This run uses the IHP SG13G2 PDK with a modified .lib file. The gates' delay, capacitance and power values were changed, so the results differ from those of the original IHP SG13G2. The other PDK files (.lef, .gds, wire RC) are unchanged.

`src/rtl/gb_cpu_common_pkg.sv`:
```
// rtl/gb_cpu_common_pkg.sv - shared CPU types: IDU step opcodes and burst FSM states
package gb_cpu_common_pkg;

    typedef enum logic [1:0] {
        IDU_NOP = 2'd0,
        IDU_INC = 2'd1,
        IDU_DEC = 2'd2
    } idu_op_t;

    typedef enum logic [1:0] {
        IDLE = 2'd0,
        RUN  = 2'd1,
        DONE = 2'd2
    } idu_burst_state_t;

endpackage

```
`src/rtl/gb_cpu_idu_step.sv`:
```
// rtl/gb_cpu_idu_step.sv - combinational +1/-1/hold step with modulo wrap detect
module gb_cpu_idu_step
    import gb_cpu_common_pkg::*;
#(
    parameter int WIDTH = 16
) (
    input  idu_op_t          opcode_i,
    input  logic [WIDTH-1:0] value_i,
    output logic [WIDTH-1:0] next_o,
    output logic             wrap_o
);

    always_comb begin
        next_o = value_i;
        wrap_o = 1'b0;
        case (opcode_i)
            IDU_INC: begin
                next_o = value_i + WIDTH'(1);
                wrap_o = &value_i;
            end
            IDU_DEC: begin
                next_o = value_i - WIDTH'(1);
                wrap_o = ~|value_i;
            end
            default: begin
                next_o = value_i;
                wrap_o = 1'b0;
            end
        endcase
    end

endmodule

```
`src/rtl/gb_cpu_idu_burst.sv`:
```
// rtl/gb_cpu_idu_burst.sv - sequential IDU emitting a stepped address burst over valid/ready
module gb_cpu_idu_burst
    import gb_cpu_common_pkg::*;
#(
    parameter int WIDTH   = 16,
    parameter int COUNT_W = 8
) (
    input  logic               clk,
    input  logic               reset,
    input  logic               start_i,
    input  idu_op_t            opcode_i,
    input  logic [WIDTH-1:0]   base_i,
    input  logic [COUNT_W-1:0] count_i,
    output logic [WIDTH-1:0]   addr_o,
    output logic               addr_valid_o,
    input  logic               addr_ready_i,
    output logic               busy_o,
    output logic               done_o,
    output logic               wrap_o
);

    idu_burst_state_t   state_q, state_d;
    idu_op_t            opcode_q, opcode_d;
    logic [WIDTH-1:0]   addr_q, addr_d;
    logic [COUNT_W-1:0] remaining_q, remaining_d;
    logic               wrap_q, wrap_d;

    logic [WIDTH-1:0]   step_next;
    logic               step_wrap;

    gb_cpu_idu_step #(.WIDTH(WIDTH)) u_step (
        .opcode_i (opcode_q),
        .value_i  (addr_q),
        .next_o   (step_next),
        .wrap_o   (step_wrap)
    );

    always_ff @(posedge clk or posedge reset) begin
        if (reset) begin
            state_q     <= IDLE;
            opcode_q    <= IDU_NOP;
            addr_q      <= '0;
            remaining_q <= '0;
            wrap_q      <= 1'b0;
        end else begin
            state_q     <= state_d;
            opcode_q    <= opcode_d;
            addr_q      <= addr_d;
            remaining_q <= remaining_d;
            wrap_q      <= wrap_d;
        end
    end

    always_comb begin
        state_d     = state_q;
        opcode_d    = opcode_q;
        addr_d      = addr_q;
        remaining_d = remaining_q;
        wrap_d      = wrap_q;
        case (state_q)
            IDLE: begin
                if (start_i) begin
                    opcode_d    = opcode_i;
                    addr_d      = base_i;
                    remaining_d = count_i;
                    wrap_d      = 1'b0;
                    state_d     = (count_i != '0) ? RUN : DONE;
                end
            end
            RUN: begin
                // The step is applied on every handshake, including the last, so
                // addr_o ends at base +/- count for register writeback.
                if (addr_ready_i) begin
                    addr_d      = step_next;
                    remaining_d = remaining_q - COUNT_W'(1);
                    wrap_d      = wrap_q | step_wrap;
                    if (remaining_q == COUNT_W'(1)) begin
                        state_d = DONE;
                    end
                end
            end
            DONE:    state_d = IDLE;
            default: state_d = IDLE;
        endcase
    end

    assign addr_o       = addr_q;
    assign addr_valid_o = (state_q == RUN);
    assign busy_o       = (state_q != IDLE);
    assign done_o       = (state_q == DONE);
    assign wrap_o       = wrap_q;

endmodule

```
`config.mk`:
```
export PLATFORM = ihp-sg13g2
export DESIGN_NAME = gb_cpu_idu_burst
export DESIGN_NICKNAME = d
export VERILOG_FILES = /design/src/rtl/gb_cpu_common_pkg.sv /design/src/rtl/gb_cpu_idu_step.sv /design/src/rtl/gb_cpu_idu_burst.sv
export SDC_FILE = /design/constraint.sdc
export NUM_CORES = 1
export LEC_CHECK = 0
export BUFFER_PORTS_ARGS = -buffer_cell sg13g2_buf_2
export CORE_UTILIZATION = 45
export CTS_CLUSTER_DIAMETER = 200
export DETAILED_ROUTE_END_ITERATION = 16
export LIB_FILES = /design/modified/sg13g2_stdcell_typ_1p20V_25C.lib
export PLACE_DENSITY = 0.77
export RECOVER_POWER = 50
export REMOVE_ABC_BUFFERS = 1
export SLEW_MARGIN = 40
export SYNTH_ARGS = -nofsm -noshare
export SYNTH_HDL_FRONTEND = slang
export SYNTH_SLANG_ARGS = --single-unit
export TNS_END_PERCENT = 10
```
`constraint.sdc`:
```
create_clock -name clk -period 2.1 [get_ports clk]
set_input_delay 0.21 -clock clk [delete_from_list [all_inputs] [get_ports clk]]
set_output_delay 0.21 -clock clk [all_outputs]
set_load 0.03 [all_outputs]
```
`ihp-sg13g2_excerpts/config.mk`:
```
# From ihp-sg13g2/config.mk (excerpt)
# A value set with ?= is a default, which the design's own settings replace.
export DONT_USE_CELLS += \
sg13g2_lgcp_1 \
sg13g2_sighold \
sg13g2_slgcp_1 \
sg13g2_dfrbp_2
export CORE_MARGIN ?= 17.5
export PLACE_DENSITY ?= 0.65
export MIN_ROUTING_LAYER    ?= Metal2
export MAX_ROUTING_LAYER    ?= Metal5
```
`ihp-sg13g2_excerpts/tech.lef`:
```
# From ihp-sg13g2/lef/sg13g2_tech.lef (excerpt)
LAYER Metal1
  TYPE ROUTING ;
  DIRECTION HORIZONTAL ;
  PITCH 0.42 ;
  WIDTH 0.16 ;
END Metal1
LAYER Metal2
  TYPE ROUTING ;
  DIRECTION VERTICAL ;
  PITCH 0.48 ;
  WIDTH 0.20 ;
END Metal2
LAYER Metal3
  TYPE ROUTING ;
  DIRECTION HORIZONTAL ;
  PITCH 0.42 ;
  WIDTH 0.20 ;
END Metal3
LAYER Metal4
  TYPE ROUTING ;
  DIRECTION VERTICAL ;
  PITCH 0.48 ;
  WIDTH 0.20 ;
END Metal4
LAYER Metal5
  TYPE ROUTING ;
  DIRECTION HORIZONTAL ;
  PITCH 0.42 ;
  WIDTH 0.20 ;
END Metal5
# From ihp-sg13g2/lef/sg13g2_stdcell.lef (excerpt)
SITE CoreSite
  CLASS CORE ;
  SIZE 0.48 BY 3.78 ;
END CoreSite
```
`ihp-sg13g2_excerpts/setRC.tcl`:
```
# From ihp-sg13g2/setRC.tcl (excerpt)
# kohm/um and pF/um, for estimates until the routed wires are extracted.
set_layer_rc -layer Metal2 -resistance 2.53519E-03 -capacitance 1.69121E-04
set_layer_rc -layer Metal3 -resistance 1.54329E-03 -capacitance 1.82832E-04
set_layer_rc -layer Metal4 -resistance 6.31424E-04 -capacitance 1.66454E-04
set_layer_rc -layer Metal5 -resistance 6.84051E-04 -capacitance 8.57431E-05
set_wire_rc -signal -resistance 2.07259E-03 -capacitance 1.73072E-04
set_wire_rc -clock -resistance 2.48603E-03 -capacitance 1.44812E-04
```
`ihp-sg13g2_excerpts/modified/cells.lib`:
```
/* Modified .lib (not the original IHP SG13G2 values) */
/* An excerpt, not the whole library; the values are the modified ones that the flow read. Cells:
   for some kinds of gate, the type with the most instances after synthesis of run 1. It also covers
   part of the worst setup path after layout of run 1. Some of that path's arcs have their delay
   table, with only the index points near the path's slews and loads. Where several tables fit an
   arc's edges, the slowest sets its delay; tables that set no delay on this path are left out. The
   other tables are samples, cut to their first index points. Everything else is left out. */
/* /design/modified/sg13g2_stdcell_typ_1p20V_25C.lib (modified) */
library (sg13g2_stdcell_typ_1p20V_25C) {
  delay_model : table_lookup;
  capacitive_load_unit (1,pf);
  leakage_power_unit : "1pW";
  time_unit : "1ns";
  voltage_unit : "1V";
  nom_voltage : 1.2;
  power_lut_template (POWER_7x7ds1) {
    variable_1 : input_transition_time;
    variable_2 : total_output_net_capacitance;
  }
  lu_table_template (TIMING_DELAY_7x7ds1) {
    variable_1 : input_net_transition;
    variable_2 : total_output_net_capacitance;
  }
  power_lut_template (passive_POWER_7x1ds1) {
    variable_1 : input_transition_time;
  }
  cell (sg13g2_a221oi_1) {
    area : 14.5152;
    pin (Y) {
      direction : "output";
      function : "!((A1*A2)+(B1*B2)+C1)";
      max_capacitance : 0.3;
      timing () {
        related_pin : "A1";
        timing_sense : negative_unate;
        timing_type : combinational;
        when : "(A2 * B1 * !B2 * !C1)";
        cell_rise (TIMING_DELAY_7x7ds1) {
          index_1 ("0.0186, 0.0966, 0.174");
          index_2 ("0.001, 0.0234, 0.039");
          values ( \
            "0.0758209, 0.218219, 0.315894", \
            "0.0959473, 0.239838, 0.337756", \
            "0.109916, 0.256135, 0.354261" \
          );
        }
      }
    }
    pin (A1) {
      direction : "input";
      capacitance : 0.00278856;
      rise_capacitance : 0.00276477;
      fall_capacitance : 0.00281234;
    }
    pin (A2) {
      direction : "input";
      capacitance : 0.00282232;
      rise_capacitance : 0.00286771;
      fall_capacitance : 0.00277694;
    }
    pin (B1) {
      direction : "input";
      capacitance : 0.00274906;
      rise_capacitance : 0.00274124;
      fall_capacitance : 0.00275688;
    }
    pin (B2) {
      direction : "input";
      capacitance : 0.00283935;
      rise_capacitance : 0.00290013;
      fall_capacitance : 0.00277858;
    }
    pin (C1) {
      direction : "input";
      capacitance : 0.00268455;
      rise_capacitance : 0.00275737;
      fall_capacitance : 0.00261172;
    }
  }
  cell (sg13g2_a22oi_1) {
    area : 10.8486;
    cell_leakage_power : 170.804;
    pin (Y) {
      direction : "output";
      function : "!((A1*A2)+(B1*B2))";
      max_capacitance : 0.3;
    }
    pin (A1) {
      direction : "input";
      capacitance : 0.00291739;
      rise_capacitance : 0.00289574;
      fall_capacitance : 0.00293905;
    }
    pin (A2) {
      direction : "input";
      capacitance : 0.00290995;
      rise_capacitance : 0.00295824;
      fall_capacitance : 0.00286167;
    }
    pin (B1) {
      direction : "input";
      capacitance : 0.0028556;
      rise_capacitance : 0.00298455;
      fall_capacitance : 0.00272666;
    }
    pin (B2) {
      direction : "input";
      capacitance : 0.00283447;
      rise_capacitance : 0.00289406;
      fall_capacitance : 0.00277488;
    }
  }
  cell (sg13g2_and2_1) {
    area : 9.072;
    cell_leakage_power : 316.503;
    pin (X) {
      direction : "output";
      function : "(A*B)";
      max_capacitance : 0.3;
      timing () {
        related_pin : "A";
        timing_sense : positive_unate;
        timing_type : combinational;
        cell_rise (TIMING_DELAY_7x7ds1) {
          index_1 ("0.0186, 0.0966, 0.174");
          index_2 ("0.001, 0.0234");
          values ( \
            "0.0696124, 0.141836", \
            "0.103412, 0.176657", \
            "0.125592, 0.199705" \
          );
        }
      }
    }
    pin (A) {
      direction : "input";
      capacitance : 0.0021866;
      rise_capacitance : 0.00218816;
      fall_capacitance : 0.00218504;
    }
    pin (B) {
      direction : "input";
      capacitance : 0.00218106;
      rise_capacitance : 0.00222697;
      fall_capacitance : 0.00213516;
    }
  }
  cell (sg13g2_buf_1) {
    area : 7.2576;
    pin (X) {
      direction : "output";
      function : "A";
      max_capacitance : 0.3;
      timing () {
        related_pin : "A";
        timing_sense : positive_unate;
        timing_type : combinational;
        cell_rise (TIMING_DELAY_7x7ds1) {
          index_1 ("0.0186, 0.0966, 0.174, 0.3294, 0.6408, 1.263");
          index_2 ("0.001, 0.0234, 0.039, 0.0648");
          values ( \
            "0.0482099, 0.111856, 0.154124, 0.223894", \
            "0.0804851, 0.144751, 0.187089, 0.256749", \
            "0.100674, 0.165656, 0.207913, 0.277691", \
            "0.128921, 0.196623, 0.2388, 0.308263", \
            "0.166894, 0.241538, 0.283353, 0.352728", \
            "0.218018, 0.305717, 0.347457, 0.416277" \
          );
        }
      }
    }
    pin (A) {
      direction : "input";
      capacitance : 0.00149384;
      rise_capacitance : 0.0015132;
      fall_capacitance : 0.00147447;
    }
  }
  cell (sg13g2_buf_8) {
    area : 23.5872;
    cell_leakage_power : 1191.43;
    pin (X) {
      direction : "output";
      function : "A";
      max_capacitance : 2.4;
      internal_power () {
        related_pin : "A";
        rise_power (POWER_7x7ds1) {
          index_1 ("0.0186, 0.0966");
          index_2 ("0.001, 0.1872, 0.312");
          values ( \
            "0.0465016, 0.0518199, 0.0520889", \
            "0.0455855, 0.0492656, 0.0505381" \
          );
        }
      }
    }
    pin (A) {
      direction : "input";
      capacitance : 0.00565341;
      rise_capacitance : 0.00574784;
      fall_capacitance : 0.005559;
    }
  }
  cell (sg13g2_dfrbpq_1) {
    area : 48.9888;
    cell_leakage_power : 1276.29;
    pin (Q) {
      direction : "output";
      function : "IQ";
      max_capacitance : 0.3;
      timing () {
        related_pin : "CLK";
        timing_sense : non_unate;
        timing_type : rising_edge;
        cell_rise (TIMING_DELAY_7x7ds1) {
          index_1 ("0.0186, 0.0966");
          index_2 ("0.001, 0.0234");
          values ( \
            "0.114108, 0.161736", \
            "0.141535, 0.189582" \
          );
        }
      }
    }
    pin (CLK) {
      direction : "input";
      capacitance : 0.00249271;
      rise_capacitance : 0.00267242;
      fall_capacitance : 0.00228306;
      internal_power () {
        rise_power (passive_POWER_7x1ds1) {
          index_1 ("0.0186, 0.0966");
          values ( \
            "0.0141399, 0.0136454" \
          );
        }
      }
    }
    pin (D) {
      direction : "input";
      capacitance : 0.00127766;
      rise_capacitance : 0.00126858;
      fall_capacitance : 0.00128675;
    }
    pin (RESET_B) {
      direction : "input";
      capacitance : 0.00457799;
      rise_capacitance : 0.00458693;
      fall_capacitance : 0.00457054;
    }
    ff (IQ,IQN) {
      clear : "RESET_B'";
      clocked_on : "CLK";
      next_state : "D";
    }
  }
  cell (sg13g2_inv_1) {
    area : 5.4432;
    cell_leakage_power : 79.384;
    pin (Y) {
      direction : "output";
      function : "!(A)";
      max_capacitance : 0.3;
      timing () {
        related_pin : "A";
        timing_sense : negative_unate;
        timing_type : combinational;
        cell_rise (TIMING_DELAY_7x7ds1) {
          index_1 ("0.0186, 0.0966, 0.174");
          index_2 ("0.001, 0.0234");
          values ( \
            "0.0213873, 0.0882928", \
            "0.0414267, 0.132474", \
            "0.0514377, 0.167471" \
          );
        }
      }
    }
    pin (A) {
      direction : "input";
      capacitance : 0.00220794;
      rise_capacitance : 0.00224778;
      fall_capacitance : 0.0021681;
    }
  }
  cell (sg13g2_mux2_1) {
    area : 18.144;
    cell_leakage_power : 362.118;
    pin (X) {
      direction : "output";
      function : "(!S*A0)+(S*A1)";
      max_capacitance : 0.3;
      timing () {
        related_pin : "A0";
        timing_sense : positive_unate;
        timing_type : combinational;
        cell_fall (TIMING_DELAY_7x7ds1) {
          index_1 ("0.0186, 0.0966, 0.174");
          index_2 ("0.001, 0.0234");
          values ( \
            "0.10982, 0.193926", \
            "0.145525, 0.230864", \
            "0.172575, 0.260476" \
          );
        }
      }
    }
    pin (A0) {
      direction : "input";
      capacitance : 0.00189077;
      rise_capacitance : 0.00191965;
      fall_capacitance : 0.00186189;
    }
    pin (A1) {
      direction : "input";
      capacitance : 0.00196153;
      rise_capacitance : 0.00199029;
      fall_capacitance : 0.00193278;
    }
    pin (S) {
      direction : "input";
      capacitance : 0.00343421;
      rise_capacitance : 0.00346568;
      fall_capacitance : 0.00340274;
    }
  }
  cell (sg13g2_nand2_1) {
    area : 7.2576;
    cell_leakage_power : 134.055;
    pin (Y) {
      direction : "output";
      function : "!(A*B)";
      max_capacitance : 0.3;
    }
    pin (A) {
      direction : "input";
      capacitance : 0.00230874;
      rise_capacitance : 0.00234211;
      fall_capacitance : 0.00227538;
    }
    pin (B) {
      direction : "input";
      capacitance : 0.0023825;
      rise_capacitance : 0.00247682;
      fall_capacitance : 0.00228816;
    }
  }
  cell (sg13g2_nand3_1) {
    area : 9.072;
    pin (Y) {
      direction : "output";
      function : "!(A*B*C)";
      max_capacitance : 0.3;
      timing () {
        related_pin : "A";
        timing_sense : negative_unate;
        timing_type : combinational;
        cell_rise (TIMING_DELAY_7x7ds1) {
          index_1 ("0.0186, 0.0966");
          index_2 ("0.001, 0.0234");
          values ( \
            "0.0171645, 0.0598894", \
            "0.0330271, 0.0886866" \
          );
        }
      }
    }
    pin (A) {
      direction : "input";
      capacitance : 0.00230382;
      rise_capacitance : 0.00233259;
      fall_capacitance : 0.00227504;
    }
    pin (B) {
      direction : "input";
      capacitance : 0.00240759;
      rise_capacitance : 0.00249193;
      fall_capacitance : 0.00232326;
    }
    pin (C) {
      direction : "input";
      capacitance : 0.00238334;
      rise_capacitance : 0.0024802;
      fall_capacitance : 0.00228647;
    }
  }
  cell (sg13g2_nor2_1) {
    area : 7.2576;
    cell_leakage_power : 103.654;
    pin (Y) {
      direction : "output";
      function : "!(A+B)";
      max_capacitance : 0.3;
      timing () {
        related_pin : "A";
        timing_sense : negative_unate;
        timing_type : combinational;
        cell_rise (TIMING_DELAY_7x7ds1) {
          index_1 ("0.0186, 0.0966");
          index_2 ("0.001, 0.0234");
          values ( \
            "0.0411089, 0.169459", \
            "0.0642984, 0.199959" \
          );
        }
      }
    }
    pin (A) {
      direction : "input";
      capacitance : 0.00297987;
      rise_capacitance : 0.00295194;
      fall_capacitance : 0.0030078;
    }
    pin (B) {
      direction : "input";
      capacitance : 0.00286068;
      rise_capacitance : 0.00293291;
      fall_capacitance : 0.00278843;
    }
  }
  cell (sg13g2_o21ai_1) {
    area : 9.072;
    cell_leakage_power : 187.427;
    pin (Y) {
      direction : "output";
      function : "!((A1+A2)*B1)";
      max_capacitance : 0.3;
      timing () {
        related_pin : "A1";
        timing_sense : negative_unate;
        timing_type : combinational;
        cell_rise (TIMING_DELAY_7x7ds1) {
          index_1 ("0.0186, 0.0966, 0.174");
          index_2 ("0.001, 0.0234");
          values ( \
            "0.0588205, 0.196792", \
            "0.0839065, 0.225308", \
            "0.100218, 0.249713" \
          );
        }
      }
      internal_power () {
        related_pin : "B1";
        rise_power (POWER_7x7ds1) {
          index_1 ("0.0186, 0.0966");
          index_2 ("0.001, 0.0234");
          values ( \
            "0.00269278, 0.00350936", \
            "0.00244892, 0.00313407" \
          );
        }
      }
    }
    pin (A1) {
      direction : "input";
      capacitance : 0.00256238;
      rise_capacitance : 0.00263278;
      fall_capacitance : 0.00249198;
    }
    pin (A2) {
      direction : "input";
      capacitance : 0.00253886;
      rise_capacitance : 0.00268093;
      fall_capacitance : 0.00239678;
    }
    pin (B1) {
      direction : "input";
      capacitance : 0.00243932;
      rise_capacitance : 0.00250771;
      fall_capacitance : 0.00237093;
    }
  }
  cell (sg13g2_or2_1) {
    area : 9.072;
    cell_leakage_power : 227.492;
    pin (X) {
      direction : "output";
      function : "(A+B)";
      max_capacitance : 0.3;
      timing () {
        related_pin : "A";
        timing_sense : positive_unate;
        timing_type : combinational;
        cell_rise (TIMING_DELAY_7x7ds1) {
          index_1 ("0.0186, 0.0966");
          index_2 ("0.001, 0.0234, 0.039");
          values ( \
            "0.0603124, 0.130905, 0.177378", \
            "0.100078, 0.17123, 0.21776" \
          );
        }
      }
    }
    pin (A) {
      direction : "input";
      capacitance : 0.00202437;
      rise_capacitance : 0.00201663;
      fall_capacitance : 0.00203212;
    }
    pin (B) {
      direction : "input";
      capacitance : 0.00188364;
      rise_capacitance : 0.00192615;
      fall_capacitance : 0.00184112;
    }
  }
  cell (sg13g2_xnor2_1) {
    area : 14.5152;
    cell_leakage_power : 327.209;
    pin (Y) {
      direction : "output";
      function : "!(A^B)";
      max_capacitance : 0.3;
      timing () {
        related_pin : "A";
        timing_sense : non_unate;
        timing_type : combinational;
        cell_rise (TIMING_DELAY_7x7ds1) {
          index_1 ("0.0186, 0.0966, 0.174");
          index_2 ("0.001, 0.0234, 0.039");
          values ( \
            "0.0364454, 0.124898, 0.185152", \
            "0.0548983, 0.146451, 0.206949", \
            "0.0663616, 0.165066, 0.226087" \
          );
        }
      }
    }
    pin (A) {
      direction : "input";
      capacitance : 0.00365416;
      rise_capacitance : 0.00367574;
      fall_capacitance : 0.00363259;
    }
    pin (B) {
      direction : "input";
      capacitance : 0.0033074;
      rise_capacitance : 0.00332125;
      fall_capacitance : 0.00329356;
    }
  }
}
```
The following results are with the modified .lib, not the original.
* Yosys cells after proc, flatten, opt, wreduce, memory -nomap -nowiden
Cells that the tools add are included.
Widths: inputs -> output; s select.
** Operators by class
- Bitwise operators :: 1
- Eq/ne operators :: 9
- Mux-type cells :: 16
- $add $sub $neg :: 3
- Reductions and logical operators :: 11
** Operator list (count)
- $pmux 16 s2 :: 2
- $mux 16 :: 2
- $add 16x1->16 const B :: 1
- $mux 8 :: 2
- $pmux 8 s2 :: 1
- $reduce_and 16->1 :: 1
- $reduce_or 16->1 :: 1
- $sub 16x1->16 const B :: 1
- $eq 8x1->1 const B :: 1
- $mux 2 :: 4
- $reduce_bool 8->1 :: 1
- $sub 8x1->8 const B :: 1
- $reduce_and 3->1 :: 2
- $eq 2x1->1 const B :: 2
- $eq 2x2->1 const B :: 2
- $ne 2x1->1 const B :: 2
- $pmux 1 s2 :: 2
- $pmux 2 s2 :: 1
- $reduce_and 4->1 :: 1
- $reduce_bool 2->1 :: 2
- $ne 3x1->1 const B :: 1
- $logic_not 2->1 :: 1
- $mux 1 :: 2
- $ne 2x2->1 const B :: 1
- 3 further kinds :: 3
** Storage, ports and cells
- Logic and storage cells :: 45
- Flip-flop bits (word level) :: 29
- Input bits :: 30

* Longest topological paths before layout
Gate-level depths: netlist of run 1.
- Depth after elaboration :: 6
- Mapped depth :: 8

* Hierarchy
A second synthesis of run 1 with hierarchy kept.
** Unflattened totals
- Cell total of the unflattened synthesis :: 282
- Area total of the unflattened synthesis :: 4473.9 um^2
** By module, submodules not included
- gb_cpu_idu_burst :: cells each 146, sequential area each 1420.7 um^2, instances 1, area an instance 2915.6 um^2
- gb_cpu_idu_step :: cells each 136, sequential area each 0.0 um^2, instances 1, area an instance 1558.3 um^2

* Worst setup path before layout of run 1
OpenSTA, ideal clock, no wires.
- Path type :: register -> register
- Start point :: register addr_q[2], in the netlist addr_o[2]
- End point :: register addr_q[12], in the netlist addr_o[12]
- Slack :: 1146 ps
- Period minus slack after synthesis :: 954 ps
- Arrival time :: 870 ps
- Cell stages (with the launch flop) :: 7
- Path through :: dfrbpq_1 buf_16 and4_1 and3_1 a21oi_1 or4_1 nand4_1
** On the way
- Word-level cells in the longest chain between the ends :: 4
** Ends and longest elaborated chain
- start: declaration :: line gb_cpu_idu_burst.sv:24 : logic [WIDTH-1:0] addr_q, addr_d;
- start signal: assignment :: line gb_cpu_idu_burst.sv:48 : addr_q <= addr_d;
- $sub 16x1->16 / $add 16x1->16 (equally long branches) :: line gb_cpu_idu_step.sv:22, gb_cpu_idu_step.sv:18
- $pmux 16 s2 (*) :: line gb_cpu_idu_step.sv:16 : case (opcode_i)
- $mux 16 (*) :: line gb_cpu_idu_burst.sv:73 : if (addr_ready_i) begin
- $pmux 16 s2 (*) :: line gb_cpu_idu_burst.sv:60 : case (state_q)
Mark *: on every way between the ends. The rest lies on a longest branch, timed or not. The select of a mux whose other input is x is not followed.
A chain may end at the register's enable or synchronous reset.

* Worst setup path after layout of run 1
- Start point :: register state_q[0]
- End point :: register addr_q[9], in the netlist addr_o[9]
** On the way
- Word-level cells in the longest chain between the ends :: 3
** Ends and longest elaborated chain
- start: declaration :: line gb_cpu_idu_burst.sv:22 : idu_burst_state_t state_q, state_d;
- start signal: assignment :: line gb_cpu_idu_burst.sv:46 : state_q <= state_d;
- $eq 2x1->1 / $logic_not 2->1 (equally long branches) :: line gb_cpu_idu_burst.sv:60
- $ne 3x1->1 (no line) (tied with other cells)
- $reduce_and 4->1 (no line)
Several ways; a longest one is shown, not always the timed one.

* Use of the excerpt's cells after synthesis of run 1
** Cells by type
- o21ai_1 :: count 40, total area 362.9 um^2
- dfrbpq_1 :: count 29, total area 1420.7 um^2
- nor2_1 :: count 24, total area 174.2 um^2
- nand2_1 :: count 21, total area 152.4 um^2
- inv_1 :: count 19, total area 103.4 um^2
- nand3_1 :: count 15, total area 136.1 um^2
- a22oi_1 :: count 14, total area 151.9 um^2
- buf_8 :: count 10, total area 235.9 um^2
- and2_1 :: count 10, total area 90.7 um^2
- mux2_1 :: count 8, total area 145.2 um^2
- or2_1 :: count 7, total area 63.5 um^2
- buf_1 :: count 7, total area 50.8 um^2
- a221oi_1 :: count 3, total area 43.5 um^2
- xnor2_1 :: count 2, total area 29.0 um^2
- types not in the excerpt (21) :: count 113, total area 1393.5 um^2
- all cells :: count 322, total area 4553.6 um^2

* Worst setup path after layout of run 1, arc by arc
Loads are pin plus wire capacitance. Wire resistance can move a delay away from a plain table lookup.
** Launch
- Path type :: register -> register
- Clock arrival at the launching flip-flop :: 0.1985 ns
** Arc by arc
- dfrbpq_1 :: timing arc CLK->Q, edge in and out rise->rise, input wire delay 0.0000 ns, slew at the input 0.0325 ns, fanout 5, load 0.0202 pF, arc delay 0.1598 ns
- buf_1 :: timing arc A->X, edge in and out rise->rise, input wire delay 0.0002 ns, slew at the input 0.0654 ns, fanout 8, load 0.0322 pF, arc delay 0.1551 ns
- nand2_1 :: timing arc A->Y, edge in and out rise->fall, input wire delay 0.0002 ns, slew at the input 0.1327 ns, fanout 2, load 0.0103 pF, arc delay 0.0737 ns
- a221oi_1 :: timing arc A1->Y, edge in and out fall->rise, input wire delay 0.0001 ns, slew at the input 0.0576 ns, fanout 7, load 0.0368 pF, arc delay 0.3123 ns
- buf_1 :: timing arc A->X, edge in and out rise->rise, input wire delay 0.0013 ns, slew at the input 0.3601 ns, fanout 7, load 0.0346 pF, arc delay 0.2307 ns
- buf_1 :: timing arc A->X, edge in and out rise->rise, input wire delay 0.0008 ns, slew at the input 0.1434 ns, fanout 5, load 0.0198 pF, arc delay 0.1469 ns
- nand3b_1 :: timing arc C->Y, edge in and out rise->fall, input wire delay 0.0001 ns, slew at the input 0.0867 ns, fanout 1, load 0.0025 pF, arc delay 0.0612 ns
- mux2_1 :: timing arc A0->X, edge in and out fall->fall, input wire delay 0.0000 ns, slew at the input 0.0406 ns, fanout 1, load 0.0030 pF, arc delay 0.1273 ns
- nand3_1 :: timing arc A->Y, edge in and out fall->rise, input wire delay 0.0000 ns, slew at the input 0.0396 ns, fanout 1, load 0.0025 pF, arc delay 0.0246 ns
** End of the path
- Arrival time :: 1.4929 ns
- Required time :: 2.2201 ns
- Slack :: 0.7272 ns

The following results are with the modified .lib, not the original.
==> results.txt, run 1 <==
----------------------------------------------------
[Global routing]
  Metal3 Use GR ... 11.1%
  Overall routing resource usage ... under 10%
  Overall overflow remaining after global route ... 0
  Highest-utilization routing layer at the global route stage ... Metal2
  Metal2 Use GR ... 19.7%
  Metal4 global-route usage ... 0%
  Via count of the first global-routing pass ... 2493
  Number of antenna violations at the first check in global routing ... 0
  Maximum number of pins on one net before global-route repair ... 9
  Global-route wire length before repair ... ~15000 microns

[Worst setup path]
  Setup slack of the most critical reg-to-reg path ... 0.73 ns
  Critical-path maximum fanout ... 8
  Kind of start point of the critical path ... register
  Highest-delay cell along the critical path ... sg13g2_a221oi_1
  Critical Path Max Stage Delay ... 0.31 ns
  Cell repeated most along the worst path ... sg13g2_buf_1
  Worst endpoint required time ... 2.22 ns
  Category of the worst setup path capture point ... register
  Worst Path Arrival ... 1.49 ns
  Ordered list of cells on the worst path ... buf_1, nand2_1, a221oi_1, buf_1, buf_1, nand3b_1, mux2_1, nand3_1
  Critical path class ... register to register

[Clock tree]
  CTS Buf Count ... 9
  Buffer cell driving the clock tree root ... sg13g2_buf_4
  CTS sink count ... 29
  Count of buffers added by post-CTS timing repair for setup ... 0
  Clk Latency, worst-skew pair ... 0.20 ns
  Maximum buffer depth of the clock tree ... 2
  CTS tree ... built
  Clk pin slew, worst setup/hold paths ... 0.04 ns
  Hold bufs inserted after CTS ... 0
  Count of cells resized by post-cts repair ... 0
  Deepest level of the CTS H-tree ... 3

[Cells and area]
  Antenna diodes ... 0
  Layout Nets ... 409
  Final instance area ... 4840 sq um
  Layout cell share with drive strength beyond 1 ... 17.1%
  Layout Area Growth over Synthesis ... 6.22%

[STA]
  Pin slew with the least headroom to its limit ... 0.360 ns
  Hold slack final ... 0.146 ns
  Headroom to the max-slew limit ... 85.6%
  Max Transition Viols Final ... 0
  Crit share post-route ... around 65%
  Accumulated negative setup slack ... 0 ns
  Pins over their fanout limit ... 0
  Worst clock skew ... 0.00520 ns
  Period minus WS final ... between 1 and 1.5 ns
  Maximum frequency from static timing analysis ... 728 MHz
  Final Hold Violating Endpoints ... 0
  Count of final setup violators ... 0
  RSZ-0062 raised after global routing ... false

[Routing]
  Mean routed wirelength per cell ... 25.0 microns
  Total wire length ... 9500 microns
  Starting DRT DRC Count ... 230
  Vias per inst ... 6.63
  Remaining design rule violation count ... 0
  Post-detailed-route count of antenna-violating nets ... 0
  Router iterations before antenna repair ... 4
  Via total after detailed routing ... 2520

[Synth]
  Yosys warning count ... 1
  Seq cells post-synth ... 29
  Count of distinct cell types in the synthesized netlist ... 35
  Mean area per synthesized cell ... roughly 14 sq um
  Sequential fraction of the synthesis area ... a little under a third
  Netlist area before placement ... 4550 sq um
  Synthesized instance count ... between 300 and 400

[Floorplan]
  Tapcells ... 0
  I/O pin cnt ... 50
  Die extent in x ... approximately 140 microns
  Initial standard-cell utilization of the core ... 46.2%
  Area inside the core boundary ... 9860 sq um
  Die area ... 18400 sq um
  Number of rows in the core area ... 26
  Die Y ... 136 microns

[Outcome]
  Outcome ... completed

[Power and ir drop]
  Pwr Density ... 763 nW/um^2
  Design Power ... 3690 uW
  Peak supply drop ... 5580 uV
  Leakage Power ... ~0.46 uW

[Hold path]
  Hold/Removal Path Class ... primary input to register

[Run]
  Number of max-cap violations ... 0

[Place]
  # port buffers ... 49
  Weighted congestion reported at the end of routability-driven placement ... 0.497
  Final HPWL from detailed placement ... 7460 microns
  Cell area reported after detailed placement ... around 4700 sq um

----------------------------------------------------
[cell usage after synthesis (all sizes together)]
cell,n,area (sq um)
nand4,11,120
buf,33,537
nor2b,3,30.8
dfrbpq,29,1420
nand3,15,136
nor4,19,294
nand2b,14,132
a21oi,13,123
nor3,14,134
mux2,8,145
or3,2,25.4
and3,2,25.4
or2,8,74.4
a22oi,14,152
nand3b,4,50.8
a21o,4,50.8
o21ai,40,363
a221oi,3,43.5
nand2,21,152
inv,19,103
or4,5,72.6
and4,5,72.6
nor2,24,174
and2,10,90.7
xnor2,2,29.0
[layout by cell type (no fill, tap or decap), types with 2 or more instances in the layout]
cell	n
sg13g2_xnor2_1	2
sg13g2_nor3_1	13
sg13g2_nor2b_1	2
sg13g2_nand3_1	15
sg13g2_nor4_1	11
sg13g2_a21oi_1	12
sg13g2_and2_1	10
sg13g2_nand3b_1	4
sg13g2_or2_1	7
sg13g2_nor2_1	24
sg13g2_inv_1	19
sg13g2_nand2_1	21
sg13g2_mux2_1	8
sg13g2_and4_1	5
sg13g2_or3_1	2
sg13g2_a21o_1	4
sg13g2_a221oi_1	3
sg13g2_or4_1	5
sg13g2_and3_1	2
sg13g2_nand2b_1	13
sg13g2_buf_1	39
sg13g2_buf_2	40
sg13g2_nor4_2	8
sg13g2_nand4_1	11
sg13g2_buf_4	12
sg13g2_o21ai_1	40
sg13g2_dfrbpq_1	29
sg13g2_a22oi_1	14
[final cells by class]
type | count | area, sq um
timing repair buffer | 79 | 646
multi-input combinational | 241 | 2490
clock buffer | 12 | 174
inverter | 19 | 103
sequential | 29 | 1420
fill | 612 | 5020
[stage by stage]
stage	setup WS [ns]	util (%)	cells
4_1_cts	0.755	49.2	380
3_5_place_dp	0.763	47.5	368
6_report	0.727	49.1	380
5_1_grt	0.604	49.1	380
2_1_floorplan	0.703	-	289
3_3_place_gp	0.822	47.5	368
[critical path: cells and delay by family (launching register included)]
family | cells | cell delay (ns)
simple gates | 3 | 0.15
mux | 1 | 0.13
flops | 1 | 0.16
compound gates | 1 | 0.31
buf+inv | 3 | 0.54
[report_power, final]
group          internal (uW)  switching, uW
clock network            261            127
logic                    749            898
registers               1430            224
[layer usage]
layer | routed length [microns] | vias to the layer above
Metal1 | - | 1284
Metal2 | 4940 | 1165
Metal3 | 4190 | 69
Metal4 | 366 | 2
Metal5 | 5 | -
[state kept, by name, indices dropped and copies added, names as in the netlist]
name and count:
opcode_q 2, wrap_o 1, remaining_q 8, state_q 2
addr_o 16
[logic make-up (layout without fill, tap and decap cells)]
logic type                Yosys count  after routing  synth area share [%]
xor gates and xnor gates            2              2                 0.638
DFF                                29             29                  31.2
and+or+nand+nor                   157            157                  34.8
AOI/OAI and AO/OA                  74             74                  16.1
muxes                               8              8                  3.19
buffers and inverters              52            110                  14.1
[worst paths after layout]
path | startpoint | endpoint | cells past startpoint
max in group asynchronous | reset | addr_o[14] | 4
worst max register to register | state_q[0] | addr_o[9] | 8
worst max-delay path | state_q[0] | addr_o[9] | 8
worst min-delay path | opcode_i[0] | opcode_q[0] | 3
min in group asynchronous | reset | remaining_q[3] | 2
worst min register to register | wrap_o | wrap_o | 2
Power figures use the tool's default switching activity.
==> run 2: changes to the inputs <==
- PLACE_DENSITY: 0.77 -> 0.8
- clock period: 2.1 -> 1.26 ns (I/O delays scaled with it)
The following results are with the modified .lib, not the original.
==> run 2 against run 1 <==
  * Utilization grew 0.26 points
  * Clock power grew 69%
  * Register-to-register slack lost 0.52 ns
  * Via count grew 0.71%
  * Sequential cell count is the same
  * Worst setup slack lost 0.58 ns
  * Largest cell class unchanged
  * Highest routed layer unchanged
==> results.txt, run 2 (synthesis gave the netlist of run 1 again) <==
----------------------------------------------------
[STA]
  RSZ-0062 raised after global routing ... false
  Final Hold Violating Endpoints ... 0 (unchanged)
  Pins over their fanout limit ... 0 (unchanged)
  Max Transition Viols Final ... 0 (unchanged)
  Hold slack final ... 0.0783 ns (-0.0679 ns)
  Count of final setup violators ... 0 (unchanged)
  Worst clock skew ... 0.00637 ns (+0.00117 ns)
  Pin slew with the least headroom to its limit ... 0.337 ns (-0.0233 ns)
  Slack of the critical path ... 0.143 ns (-0.584 ns)
  Maximum frequency from static timing analysis ... 895 MHz
  Headroom to the max-slew limit ... 86.6% (+0.93 points)
  Period minus WS final ... between 1 and 1.5 ns
  Crit share post-route ... between 80% and 90%

[Floorplan]
  Area inside the core boundary ... 9860 sq um (unchanged)
  Initial standard-cell utilization of the core ... 46.2% (unchanged)
  Number of rows in the core area ... 26 (unchanged)
  Die area ... 18400 sq um (unchanged)
  Die extent in x ... 136 microns (unchanged)
  Die Y ... 136 microns (unchanged)
  Tapcells ... 0 (unchanged)
  I/O pin cnt ... 50 (unchanged)

[Worst setup path]
  Ordered list of cells on the worst path ... nand2b_1, inv_1, buf_2, buf_2, buf_2
  Highest-delay cell along the critical path ... sg13g2_dfrbpq_1
  Category of the worst setup path capture point ... output pin
  Critical-path maximum fanout ... 8 (unchanged)
  Kind of start point of the critical path ... register
  Cell repeated most along the worst path ... sg13g2_buf_2
  Critical path class ... register to output pin
  Worst Path Arrival ... 0.99 ns (-0.50 ns)
  Critical Path Max Stage Delay ... 0.18 ns (-0.13 ns)
  Worst endpoint required time ... 1.13 ns (-1.09 ns)

[Global routing]
  Number of antenna violations at the first check in global routing ... 0 (unchanged)
  Overall routing resource usage ... 7.33% (-0.13 points)
  Maximum number of pins on one net before global-route repair ... 9 (unchanged)
  Global-route wire length before repair ... 15200 microns (-1.6%)
  Overall overflow remaining after global route ... 0 (unchanged)
  Via count of the first global-routing pass ... 2492 (-0.040%)

[Cells and area]
  Max reg flops ... 16 (unchanged)
  Non-filler instance count after layout ... 383 (+0.79%)
  Count of filler cells inserted in the layout ... 597 (-2.5%)
  Layout cell share with drive strength beyond 1 ... 17.5% (+0.39 points)
  Layout Nets ... 412 (+0.73%)
  Most common cell after layout, fill and taps aside ... sg13g2_buf_2
  Area occupied by registers ... 1420 sq um (unchanged)
  Antenna diodes ... 0 (unchanged)
  Layout Area Growth over Synthesis ... 6.77%
  Share of the core filled with cells ... 49.3% (+0.26 points)
  Footprint of the multi-input gates ... 2490 sq um (unchanged)
  Most frequent cells in the layout ... 42 x sg13g2_buf_2, 40 x sg13g2_o21ai_1, 40 x sg13g2_buf_1, 29 x sg13g2_dfrbpq_1, 24 x sg13g2_nor2_1

[Routing]
  Via total after detailed routing ... 2538 (+0.71%)
  Vias per inst ... 6.63 (about the same)
  Starting DRT DRC Count ... 258 (+12%)
  Remaining design rule violation count ... 0 (unchanged)
  Total wire length ... 9450 microns (-0.55%)
  Router iterations before antenna repair ... 4 (unchanged)
  Post-detailed-route count of antenna-violating nets ... 0 (unchanged)
  Mean routed wirelength per cell ... 24.7 microns (-1.3%)

[Clock tree]
  CTS sink count ... 29 (unchanged)
  Deepest level of the CTS H-tree ... 3 (unchanged)
  Clk Latency, worst-skew pair ... 0.20 ns (about the same)
  Maximum buffer depth of the clock tree ... 2 (unchanged)
  CTS Buf Count ... 9 (unchanged)
  Clk pin slew, worst setup/hold paths ... 0.04 ns (about the same)
  Hold bufs inserted after CTS ... 0 (unchanged)
  Count of buffers added by post-CTS timing repair for setup ... 0 (unchanged)
  Buffer cell driving the clock tree root ... sg13g2_buf_4
  CTS tree ... built

[Power and ir drop]
  Switching power ... 2100 uW (+68%)
  Combinational cell fraction of total power ... 44.7% (about the same)
  Leakage Power ... 0.468 uW (+0.64%)
  Internal Power ... 4090 uW (+68%)
  Pwr Density ... 1270 nW/um^2 (+67%)
  Part of the power in registers ... 44.7% (about the same)
  Switching share of power ... 33.9% (about the same)
  Peak supply drop ... 7470 uV (+34%)
  Clk pwr share ... 10.6% (about the same)

[Place]
  Final HPWL from detailed placement ... 7570 microns (+1.5%)
  # port buffers ... 49 (unchanged)
  Weighted congestion reported at the end of routability-driven placement ... 0.504 (+1.6%)
  DP Worst Slack ... 0.256 ns (-0.507 ns)
  Placed Cells incl. Taps ... 371 (+0.82%)

[Hold path]
  Hold/Removal Path Class ... primary input to register

[Run]
  Number of max-cap violations ... 0 (unchanged)

[Outcome]
  Outcome ... completed

----------------------------------------------------
[run 2: changes by cell type in the layout (fill, tap and decap cells not counted)]
cell	before	now
sg13g2_buf_1	39	40
sg13g2_buf_2	40	42
[run 2: critical path: cells and delay by family (launching register included)]
family                 cells  cell delay, ns
AND/OR/NAND/NOR            1            0.09
flip-flops                 1            0.18
buffers and inverters      4            0.52
[run 2: final timing paths]
path / depth (start not counted) / slack (ns) / endpoint / start
max: 5 / 0.14 / addr_valid_o / state_q[0]
min: 3 / 0.08 / opcode_q[0] / opcode_i[0]
max reg2reg: 6 / 0.21 / addr_o[10] / addr_o[2]
min reg2reg: 2 / 0.21 / wrap_o / wrap_o
max in group asynchronous: 3 / 0.81 / addr_o[14] / reset
min in group asynchronous: 2 / 0.17 / addr_o[8] / reset
[run 2: repair_timing]
item | in CTS | in global routing
hold endpoints to repair | 0 | 0
gates resized for setup | 0 | 1
setup endpoints to repair | 0 | 1
[run 2: power groups by stage]
stage	clock network [uW]	registers [uW]	logic [uW]
3_5_place_dp	0	2770	2770
3_3_place_gp	0	2760	2690
6_report	656	2770	2770
5_1_grt	716	2830	3050
4_1_cts	664	2760	2790
2_1_floorplan	0	2940	1600
[run 2: cell type report]
| class | count | area share, % |
|---|---|---|
| Sequential cell | 29 | 29.2 |
| Clock buffer | 12 | 3.58 |
| Timing Repair Buffer | 82 | 13.8 |
| Multi-Input combinational cell | 241 | 51.3 |
| Inverter | 19 | 2.13 |
[run 2: per-stage QoR]
| stage | instance area [sq um] | TNS (ns) | power, uW |
|---|---|---|---|
| after floorplan | 4020 | -0.658 | 4540 |
| after CTS | 4880 | 0 | 6210 |
| after global routing | 4860 | 0 | 6600 |
| after global placement | 4700 | 0 | 5450 |
| after detailed placement | 4700 | 0 | 5550 |
| final | 4860 | 0 | 6190 |
[run 2: layer usage]
layer / track usage [%] / vias up / wire length, microns
Metal3: 11.1 / 100 / 4110
Metal2: 19.0 / 1148 / 4850
Metal4: 0.153 / 3 / 467
Metal5: 0 / - / 14
Metal1: - / 1287 / -
==> run 3: changes to the inputs <==
- PLACE_DENSITY: 0.8 -> 0.7
The following results are with the modified .lib, not the original.
==> run 3 against run 2 <==
  * Final cell count rose by 0.26%
  * Power shrank 0.15%
  * Highest routed layer unchanged
  * Critical path depth down 1
  * Worst setup slack improved by 0.046 ns
  * Sequential cell count unchanged
  * Utilization barely moved
  * Clock power is 0.6% higher
  * Combinational power about the same
  * First-iteration DRC count fell by 8.1%
  * Routed wire length rose by 1.9%
  * Sequential power hardly changed
  * Maximum frequency increased by 4.3%
==> results.txt, run 3 (synthesis gave the netlist of run 1 again) <==
----------------------------------------------------
[Routing]
  Via total after detailed routing ... 2510 (-1.1%)
  Starting DRT DRC Count ... 237 (-8.1%)
  Router iterations before antenna repair ... 4 (unchanged)
  Metal4 routed wirelength ... 385 microns (-18%)
  Highest routed layer ... Metal5
  Metal2 routed wirelength after detailed routing ... 5090 microns (+4.8%)
  Post-detailed-route count of antenna-violating nets ... 0 (unchanged)
  Vias per inst ... 6.54 (-1.4%)
  Total wire length ... 9630 microns (+1.9%)
  Remaining design rule violation count ... 0 (unchanged)
  Metal3 layer wire length in the routed design ... 4120 microns (about the same)
  Mean routed wirelength per cell ... 25.1 microns (+1.7%)

[Worst setup path]
  Startpoint of the most critical register-to-register path ... addr_o[3]
  Worst Path Arrival ... 0.94 ns (-0.05 ns)
  Category of the worst setup path capture point ... output pin
  Crit path from ... state_q[1]
  Kind of start point of the critical path ... register
  Highest-delay cell along the critical path ... sg13g2_buf_1
  Ordered list of cells on the worst path ... nand2b_1, inv_1, buf_1, buf_2
  Worst endpoint required time ... 1.13 ns (about the same)
  Critical Path Max Stage Delay ... 0.18 ns (about the same)
  Critical path class ... register to output pin
  Critical-path maximum fanout ... 8 (unchanged)
  Reg2Reg Depth ... 5 (-1)

[STA]
  Pin slew with the least headroom to its limit ... 0.292 ns (-0.0445 ns)
  Count of final setup violators ... 0 (unchanged)
  Accumulated negative setup slack ... 0 ns (unchanged)
  Crit share post-route ... 85.0% (-3.6 points)
  RSZ-0062 raised after global routing ... false
  Maximum frequency from static timing analysis ... 934 MHz (+4.3%)
  Final Hold Violating Endpoints ... 0 (unchanged)
  Pins over their fanout limit ... 0 (unchanged)
  Hold slack final ... 0.0701 ns (-0.00820 ns)
  Worst clock skew ... 0.00284 ns (-0.00354 ns)
  Headroom to the max-slew limit ... 88.3% (+1.8 points)
  Period minus WS final ... 1.07 ns (-0.0459 ns)
  Max Transition Viols Final ... 0 (unchanged)

[Cells and area]
  Final instance area ... 4870 sq um (about the same)
  Share of the core filled with cells ... 49.4% (about the same)
  Layout Area Growth over Synthesis ... 6.85% (about the same)
  Most frequent cells in the layout ... 43 x sg13g2_buf_1, 40 x sg13g2_o21ai_1, 40 x sg13g2_buf_2, 29 x sg13g2_dfrbpq_1, 24 x sg13g2_nor2_1
  Most common cell after layout, fill and taps aside ... sg13g2_buf_1
  Max reg flops ... 16 (unchanged)
  Antenna diodes ... 0 (unchanged)
  Layout Nets ... 413 (+0.24%)
  Count of filler cells inserted in the layout ... 637 (+6.7%)
  Layout cell share with drive strength beyond 1 ... 16.9% (-0.57 points)

[Clock tree]
  Count of cells resized by post-cts repair ... 0 (unchanged)
  Maximum buffer depth of the clock tree ... 2 (unchanged)
  Deepest level of the CTS H-tree ... 3 (unchanged)
  CTS sink count ... 29 (unchanged)
  Hold bufs inserted after CTS ... 0 (unchanged)
  Clk pin slew, worst setup/hold paths ... 0.04 ns (about the same)
  Buffer cell driving the clock tree root ... sg13g2_buf_4
  CTS Buf Count ... 9 (unchanged)
  Count of buffers added by post-CTS timing repair for setup ... 0 (unchanged)
  Clk Latency, worst-skew pair ... 0.20 ns (about the same)
  CTS tree ... built

[Floorplan]
  Initial standard-cell utilization of the core ... 46.2% (unchanged)
  Die area ... 18400 sq um (unchanged)
  Area inside the core boundary ... 9860 sq um (unchanged)
  Tapcells ... 0 (unchanged)
  Die Y ... 136 microns (unchanged)
  Die extent in x ... 136 microns (unchanged)
  Number of rows in the core area ... 26 (unchanged)
  I/O pin cnt ... 50 (unchanged)

[Global routing]
  Maximum number of pins on one net before global-route repair ... 9 (unchanged)
  Overall routing resource usage ... 7.47% (+0.14 points)
  Via count of the first global-routing pass ... 2579 (+3.5%)
  Global-route wire length before repair ... 15800 microns (+3.9%)
  Number of antenna violations at the first check in global routing ... 0 (unchanged)
  Overall overflow remaining after global route ... 0 (unchanged)

[Power and ir drop]
  Peak supply drop ... 7360 uV (-1.5%)
  Pwr Density ... 1270 nW/um^2 (-0.22%)
  Design Power ... 6180 uW (-0.15%)
  Leakage Power ... 0.456 uW (-2.5%)

[Place]
  # port buffers ... 49 (unchanged)
  Final HPWL from detailed placement ... 7580 microns (about the same)
  Cell area reported after detailed placement ... 4710 sq um (+0.12%)
  Weighted congestion reported at the end of routability-driven placement ... 0.504 (unchanged)

[Outcome]
  Outcome ... completed

[Hold path]
  Number of stages on the worst hold path ... 3 (unchanged)
  Startpoint of the tightest hold check path ... opcode_i[0]
  Hold/Removal Path Class ... primary input to register

[Run]
  Number of max-cap violations ... 0 (unchanged)

----------------------------------------------------
## run 3: cell count changes in the layout (fill, tap and decap cells not counted), sizes merged
cell  before  now
buf       94   95
## run 3: final timing paths
check	end	slack, ns
setup / recovery	addr_valid_o	0.19
hold / removal	opcode_q[0]	0.07
setup reg to reg	addr_o[10]	0.27
hold reg to reg	wrap_o	0.21
max in group asynchronous	remaining_q[3]	0.81
min in group asynchronous	addr_o[10]	0.17
## run 3: through the flow
step / worst slack [ns] / std cells
floorplan: -0.137 / 289
CTS: 0.168 / 384
finish: 0.189 / 384
global placement: 0.278 / 372
global route: 0.0752 / 384
detailed placement: 0.242 / 372
## run 3: area by class of cell
class,instances,area [sq um],share of cell area (%)
multi-input cells,241,2490,51.2
flip-flops and latches,29,1420,29.2
repair buffers,83,675,13.9
clock buffers,12,174,3.58
inverters,19,103,2.13
## run 3: critical path, delay by kind of cell, from the launching register on
family	cells	cell delay, ns
buffers and inverters	3	0.47
AND/OR/NAND/NOR	1	0.10
flip-flops	1	0.17
## run 3: routing by layer
| metal | up-vias | global-route usage [%] |
|---|---|---|
| Metal4 | 4 | 0.281 |
| Metal1 | 1289 | - |
| Metal5 | - | 0 |
| Metal2 | 1134 | 19.1 |
| Metal3 | 83 | 11.4 |
## run 3: where the power goes
group	internal (uW)	total (uW)	switching, uW
combinational	1270	2740	1470
clock	436	660	223
sequential	2380	2780	400
total	4090	6180	2090
